**src/rtl/load_store_unit.sv**
```systemverilog
// load_store_unit: byte/half/word/doubleword load-store engine in front of a single-port word memory.
//
// Ports
//   clk, rst                 clock, synchronous active-high reset
//   req_valid / req_ready    request handshake (ready only in IDLE)
//   req_we                   1 = store, 0 = load
//   req_size                 00 byte, 01 half, 10 word, 11 doubleword
//   req_signed               sign-extend load data
//   req_addr, req_wdata      byte address, right-aligned store data
//   resp_valid / resp_ready  response handshake
//   resp_data, resp_err      load data (0 for stores), misalignment error
//   mem_addr, mem_wdata      word index and write data to the memory
//   mem_read, mem_wr         memory strobes (never both, forced low in reset)
//   mem_rdata                combinational memory read data
//
// Build option: define LSU_MISALIGN_TRAP_EN to answer misaligned requests with
// resp_err=1 and no memory access; otherwise the offset is aligned down.
module load_store_unit #(
  parameter int n        = 64,
  parameter int log2Size = 10
) (
  input  logic         clk,
  input  logic         rst,
  input  logic         req_valid,
  output logic         req_ready,
  input  logic         req_we,
  input  logic [1:0]   req_size,
  input  logic         req_signed,
  input  logic [n-1:0] req_addr,
  input  logic [n-1:0] req_wdata,
  output logic         resp_valid,
  input  logic         resp_ready,
  output logic [n-1:0] resp_data,
  output logic         resp_err,
  output logic [n-1:0] mem_addr,
  output logic [n-1:0] mem_wdata,
  output logic         mem_read,
  output logic         mem_wr,
  input  logic [n-1:0] mem_rdata
);
  localparam int AW = log2Size + 3;
  typedef enum logic [1:0] {IDLE, ACCESS, MERGE, RESP} state_t;
  state_t        state_q, state_d;
  logic          we_q, we_d, signed_q, signed_d, err_q, err_d;
  logic [1:0]    size_q, size_d;
  logic [AW-1:0] addr_q, addr_d;
  logic [n-1:0]  wdata_q, wdata_d, rdata_q, rdata_d, data_q, data_d;
  logic [2:0]    off;
  logic [5:0]    shamt;
  logic [n-1:0]  lane, lane_sh, rd_sh, load_ext, merged;
  logic          dword_st;
  logic          unused_addr;
  assign unused_addr = ^req_addr[n-1:AW];
  // Offset is aligned down to the access size; with the trap enabled a
  // misaligned request never reaches ACCESS, so this is harmless there.
  assign off = addr_q[2:0] & (size_q == 2'b00 ? 3'b111 : size_q == 2'b01 ? 3'b110 :
                              size_q == 2'b10 ? 3'b100 : 3'b000);
  assign shamt    = {off, 3'b000};
  assign lane     = size_q == 2'b00 ? n'(8'hFF) : size_q == 2'b01 ? n'(16'hFFFF) :
                    size_q == 2'b10 ? n'(32'hFFFF_FFFF) : '1;
  assign lane_sh  = lane << shamt;
  assign rd_sh    = mem_rdata >> shamt;
  assign load_ext = size_q == 2'b00 ? {{(n-8){signed_q & rd_sh[7]}}, rd_sh[7:0]} :
                    size_q == 2'b01 ? {{(n-16){signed_q & rd_sh[15]}}, rd_sh[15:0]} :
                    size_q == 2'b10 ? {{(n-32){signed_q & rd_sh[31]}}, rd_sh[31:0]} : rd_sh;
  assign merged   = (rdata_q & ~lane_sh) | ((wdata_q << shamt) & lane_sh);
  assign dword_st = we_q && size_q == 2'b11;
`ifdef LSU_MISALIGN_TRAP_EN
  logic mis_req;
  assign mis_req = req_size == 2'b01 ? req_addr[0] : req_size == 2'b10 ? |req_addr[1:0] :
                   req_size == 2'b11 ? |req_addr[2:0] : 1'b0;
`endif
  always_comb begin
    state_d  = state_q;
    we_d     = we_q;
    size_d   = size_q;
    signed_d = signed_q;
    addr_d   = addr_q;
    wdata_d  = wdata_q;
    rdata_d  = rdata_q;
    data_d   = data_q;
    err_d    = err_q;
    case (state_q)
      IDLE: if (req_valid) begin
        we_d     = req_we;
        size_d   = req_size;
        signed_d = req_signed;
        addr_d   = req_addr[AW-1:0];
        wdata_d  = req_wdata;
        data_d   = '0;
        err_d    = 1'b0;
        state_d  = ACCESS;
`ifdef LSU_MISALIGN_TRAP_EN
        if (mis_req) begin
          err_d   = 1'b1;
          state_d = RESP;
        end
`endif
      end
      ACCESS: begin
        state_d = RESP;
        if (!we_q) data_d = load_ext;
        else if (!dword_st) begin
          rdata_d = mem_rdata;
          state_d = MERGE;
        end
      end
      MERGE:   state_d = RESP;
      default: if (resp_ready) state_d = IDLE;
    endcase
  end
  always_ff @(posedge clk) begin
    if (rst) begin
      state_q  <= IDLE;
      we_q     <= 1'b0;
      size_q   <= '0;
      signed_q <= 1'b0;
      addr_q   <= '0;
      wdata_q  <= '0;
      rdata_q  <= '0;
      data_q   <= '0;
      err_q    <= 1'b0;
    end else begin
      state_q  <= state_d;
      we_q     <= we_d;
      size_q   <= size_d;
      signed_q <= signed_d;
      addr_q   <= addr_d;
      wdata_q  <= wdata_d;
      rdata_q  <= rdata_d;
      data_q   <= data_d;
      err_q    <= err_d;
    end
  end
  assign req_ready  = state_q == IDLE;
  assign resp_valid = state_q == RESP;
  assign resp_data  = data_q;
  assign resp_err   = err_q;
  assign mem_addr   = {{(n-log2Size){1'b0}}, addr_q[AW-1:3]};
  assign mem_read   = !rst && state_q == ACCESS && !dword_st;
  assign mem_wr     = !rst && ((state_q == ACCESS && dword_st) || state_q == MERGE);
  assign mem_wdata  = state_q == MERGE ? merged : (state_q == ACCESS && dword_st) ? wdata_q : '0;
endmodule

```
**config.mk**
```make
export PLATFORM = asap7
export DESIGN_NAME = load_store_unit
export DESIGN_NICKNAME = d
export VERILOG_FILES = /design/src/rtl/load_store_unit.sv
export SDC_FILE = /design/constraint.sdc
export NUM_CORES = 1
export LEC_CHECK = 0
export BUFFER_PORTS_ARGS = -buffer_cell BUFx2_ASAP7_75t_R
export CAP_MARGIN = 30
export CORE_ASPECT_RATIO = 0.75
export CORE_UTILIZATION = 40
export CORNER = TC
export CTS_CLUSTER_DIAMETER = 8
export DETAILED_ROUTE_END_ITERATION = 7
export PLACE_DENSITY = 0.67
export SYNTH_ARGS = -nofsm -noshare
export SYNTH_HDL_FRONTEND = slang
export SYNTH_SLANG_ARGS = --single-unit
```
**constraint.sdc**
```tcl
# times in ps, capacitances in fF
create_clock -name clk -period 390 [get_ports clk]
set_clock_uncertainty 10 [all_clocks]
set_input_delay 78 -clock clk [delete_from_list [all_inputs] [get_ports clk]]
set_output_delay 78 -clock clk [all_outputs]
set_load 5 [all_outputs]
```
* After elaboration in Yosys (flattened, before gate mapping) *
Cells that the tools add are included.

storage, ports and cells
  input bits = 200
  bits in registers = 211
  output and inout port bits = 197
  word-level logic and storage cells = 63

cells by class
  reductions and logical operators = 16
  shifts and indexed selects = 3
  eq/ne operators = 8
  bitwise operators = 9
  mux-type cells = 19

operators with widths
  cell                                                  number
  2-to-1 mux 64 bit                                     10
  bitwise AND 64 bit                                    2
  case mux 64 bit (2 select lines)                      1
  left shift 64 x 6 -> 64 bit                           2
  inverter 64 bit                                       1
  bitwise OR 64 bit                                     1
  right shift 64 x 6 -> 64 bit                          1
  2-to-1 mux 3 bit                                      3
  equality test 2 bit (second input constant)           4
  case mux 2 bit (3 select lines)                       1
  AND reduction 3 bit                                   2
  logical AND 1 bit                                     5
  equality test 2 x 1 -> 1 bit (second input constant)  2
  zero test 2 bit                                       2
  2-to-1 mux 2 bit                                      2
  != test 2 bit (second input constant)                 2
  AND reduction 2 bit                                   2
  nonzero test 4 bit                                    1
  bitwise AND 1 bit                                     3
  bitwise AND 3 bit                                     1
  zero test 1 bit                                       2
  2-to-1 mux 1 bit                                      2
  nonzero test 2 bit                                    1
  logical OR 1 bit                                      1
  inverter 1 bit                                        1

* Longest topological paths before layout *
  word-level depth = 12
  mapped depth = 10
  mapped depth without buffers = 7

* Least setup slack after synthesis *
OpenSTA, ideal clock, no wires.

  kind = register to output
  start point = reg size_q[1]
  end point = out mem_wdata[17]
  cell stages (with the launch flop) = 10
  buffers on the path = 3
  data required time = 302.0 ps
  slack = -5.4 ps
  arrival = 307.4 ps
  cells stage by stage = DFFHQNx1 AND2x4 NAND2x2 BUFx6f BUFx3 AND3x2 BUFx3 NOR2x1 AO21x1 AO32x1

on the way
  cells in the longest elaborated chain, start to end = 10
  elaborated cells between the ends (all ways) = 21

RTL lines
  item                            line    source
  from (decl)                     45      logic [1:0] size_q, size_d;
  from (signal assigned)          126     size_q <= size_d;
  equality test 2 bit             57, 60
  2-to-1 mux 3 bit                57      size_q == 2'b10 ? 3'b100 : 3'b000);
  2-to-1 mux 3 bit (2 in series)  56      assign off = addr_q[2:0] & (size_q == 2'b00 ? 3'b111 : size_q == 2'b01 ? 3'b110 :
  bitwise AND 3 bit               56
  left shift 64 x 6 -> 64 bit     61      assign lane_sh = lane << shamt;
  inverter 64 bit                 66      assign merged = (rdata_q & ~lane_sh) | ((wdata_q << shamt) & lane_sh);
  bitwise AND 64 bit              66
  bitwise OR 64 bit               66
  2-to-1 mux 64 bit *             142     assign mem_wdata = state_q == MERGE ? merged : (state_q == ACCESS && dword_st) ? wdata_q : '0;
  to (decl)                       36      output logic [n-1:0] mem_wdata,

Every way passes the cells marked *; elsewhere a longest branch is shown, timed or not.

* Worst setup path after layout *
  start point = reg size_q[1]
  end point = out mem_wdata[62]

The elaborated chain is that of the path after synthesis.

==> flow_summary.toml <==
[run_status]
status = "complete, but fails checks"
failed_checks = "setup timing"

[setup_path]
endpoint_kind = "output port"
crit_fanout = 13
worstPathRequired_ps = 302
cp.arrival_ps = 388
setup.worst_path.class = "register to output port"
critPathLaunchType = "register"
reg2reg_depth = 10

[min_path]
min_path_type = "primary input to register"
hold_depth = 2

[route]
via_per_inst = 8.67
first_pass_iters = 6
drt_iter0_drc = 598
drc_errors = 0
wl_per_cell_um = 3.39
wl_um = 7340
final_antenna_net_count = 0
via_count = 18800

[finish]
drive_above_1_share_pct = 46.7
syn2layout_area_growth_pct = 20.8
nNetsFinal = 2180
final_cells = 2168
multi_input_area_um2 = 117
num_antenna_cells = 0
n_fill_cell = 2552
regArea_um2 = 61.5

[floorplanning]
io_pins = 397
num_rows = 71
die_w_um = 27.9
die_area_um2 = 597
die_h_um = 21.4
initial_core_util_pct = 40.6
core_area_um2 = 495

[global_routing]
grt_use_total_pct = 14.1
grt.busiest_layer = "M2"
grt_use_m3_pct = 25.3
use_m4_pct = 7.76
grt_start_max_net_pins = 122
m2_usage_pct = 33.0
grt_remaining_overflow = 0
grt_pass1_wl_um = 10200
grt_pass1_vias = 16300

[cts]
holdBufCountCts = 0
cts.htree.levels = 1
clockBufferDepth = 3
clock-root-buffer = "BUFx8"
clk_pin_slew_ps = 23
cts_tree = "built"
numCtsBuffers = 17
clock_sinks = 211
insertion_delay_ps = 87

[synth]
synth-seq-cells = 211
syn_inst = 1667
synth_cell_types = 38
synth_comb_area_leader = "compound AO/OA/AOI/OAI gates"
syn_area_um2 = 201
synthAdderAreaFrac_pct = 0
ys_seq_area_share_pct = 30.6
async_reset_ff_share_pct = 0
synth_flop_cell = "DFFHQNx1"
synth_area_per_cell_um2 = 0.120
yosys.area_share.simple_pct = 18.6
synth-compound-area-share_pct = 38.9
synth_xor_area_share_pct = 0
yosysWarningCount = 1

[timing]
worst_slack_ps = -86.3
tightest_slew_ps = 205
slew_viol_final = 0
hold_viol = 0
grt_setup_unrepaired = "yes"
whs_ps = 10.2
setup_violations = 131
maxSlewHeadroom_pct = 35.9
layout_worst_path_cycle_share_pct = 122
fmax_mhz = 2100
fin_crit_ps = 476

[placement]
gp_congestion = 0.656
place_inst = 2081
port_buffers = 290
place_hpwl_um = 5450

[power]
p_per_area_nw_per_um2 = 9020
p_leak_nw = 244
peakVddDrop_mv = 3.20

[flow_run]
cap_viol_max_count = 0
[path summary, 6_finish.rpt]
check                                  start            end  slack (ps)
worst max-delay path               size_q[1]  mem_wdata[62]         -86
worst min register to register  resp_data[7]   resp_data[7]          55
worst max register to register     size_q[0]  resp_data[49]         -27
worst min-delay path            req_wdata[4]     wdata_q[4]          10
[placed cells by master (no fill, tap or decap), types with 30 or more instances in the layout]
cell	count
AO221x1	39
NOR2x1	42
OA211x2	161
BUFx6f	54
NAND2x1	165
OAI22x1	30
BUFx3	169
INVx1	130
DFFHQNx1	211
OA21x2	134
OR2x2	48
TIELOx1	55
AO32x1	62
AND3x1	99
AO21x1	114
BUFx2	232
[per-layer routing]
metal | wire length, um | share of wire [%] | vias up
M1 | - | - | 6546
M2 | 2480 | 34 | 9919
M3 | 3140 | 43 | 1989
M4 | 1390 | 19 | 344
M5 | 327 | 4.5 | 4
M6 | 4 | 0.054 | 0
M7 | 0 | 0 | -
[cells by family after synthesis]
logic type,count (synthesis)
other,1
buffers and inverters,365
AND/OR/NAND/NOR,421
flip-flops,211
AO/OA/AOI/OAI,669
[worst max-delay path, stage by stage (launching register included)]
cell,delay [ps]
DFFHQNx1,64
AND2x4,36
BUFx3,35
AND3x1,29
AO221x1,23
OAI21x1,20
AO221x1,34
AO32x1,30
BUFx2,28
[sequential cells by signal, summed over array words and instances, names as in the netlist]
name,flops
resp_data,64
state_q,2
we_q,1
size_q,2
signed_q,1
addr_q,13
wdata_q,64
rdata_q,64
[Yosys cell counts, types with 24 or more instances]
| cell | count | area share, % |
|---|---|---|
| AND3x1 | 100 | 4.4 |
| OAI22x1 | 30 | 2.2 |
| INVx1 | 132 | 2.9 |
| NOR2x1 | 45 | 2.0 |
| BUFx3 | 24 | 1.0 |
| BUFx2 | 195 | 7.1 |
| OA211x2 | 161 | 9.3 |
| OA21x2 | 133 | 6.8 |
| AO21x1 | 125 | 5.4 |
| AO221x1 | 39 | 2.8 |
| AOI211x1 | 25 | 2.2 |
| DFFHQNx1 | 211 | 31 |
| NAND2x1 | 169 | 7.4 |
| AOI22x1 | 25 | 1.8 |
| OR2x2 | 51 | 2.2 |
| AO32x1 | 66 | 3.8 |
[stage by stage]
step	utilization, %	setup slack (ps)	total power, W	setup TNS, ps	instance area, um^2
after global placement	45.3	-10.2	0.00148	-346	224
after floorplan	-	1.29	0.00133	0	203
after detailed placement	45.3	-11.7	0.00148	-491	224
after global routing	49.0	-95.2	0.00223	-6102	243
final	49.0	-86.3	0.00219	-5800	243
after CTS	48.5	-82.0	0.00216	-4761	240
[report_power, final]
part,internal (W),switching [W]
logic,0.000365,0.000434
registers,0.000707,0.0000381
clock network,0.000356,0.000289
[timing repair]
action / 4_1_cts / 5_1_grt
resized for setup: 149 / 22
pin swaps: 44 / 36
setup buffers: 31 / 13
endpoints found under the setup margin: 104 / 110
cloned: 9 / 5
[final cells by class]
cell class | instances | share of cell area (%)
Clock inverter | 8 | 0.715
Clock buffer | 21 | 2.54
Inverter | 136 | 2.52
Timing Repair Buffer | 466 | 17.4
Tie cell | 55 | 0.992
Tap cell | 178 | 2.14
Sequential cell | 211 | 25.4
Multi-Input combinational cell | 1093 | 48.4
(Power assumes the default switching activity.)
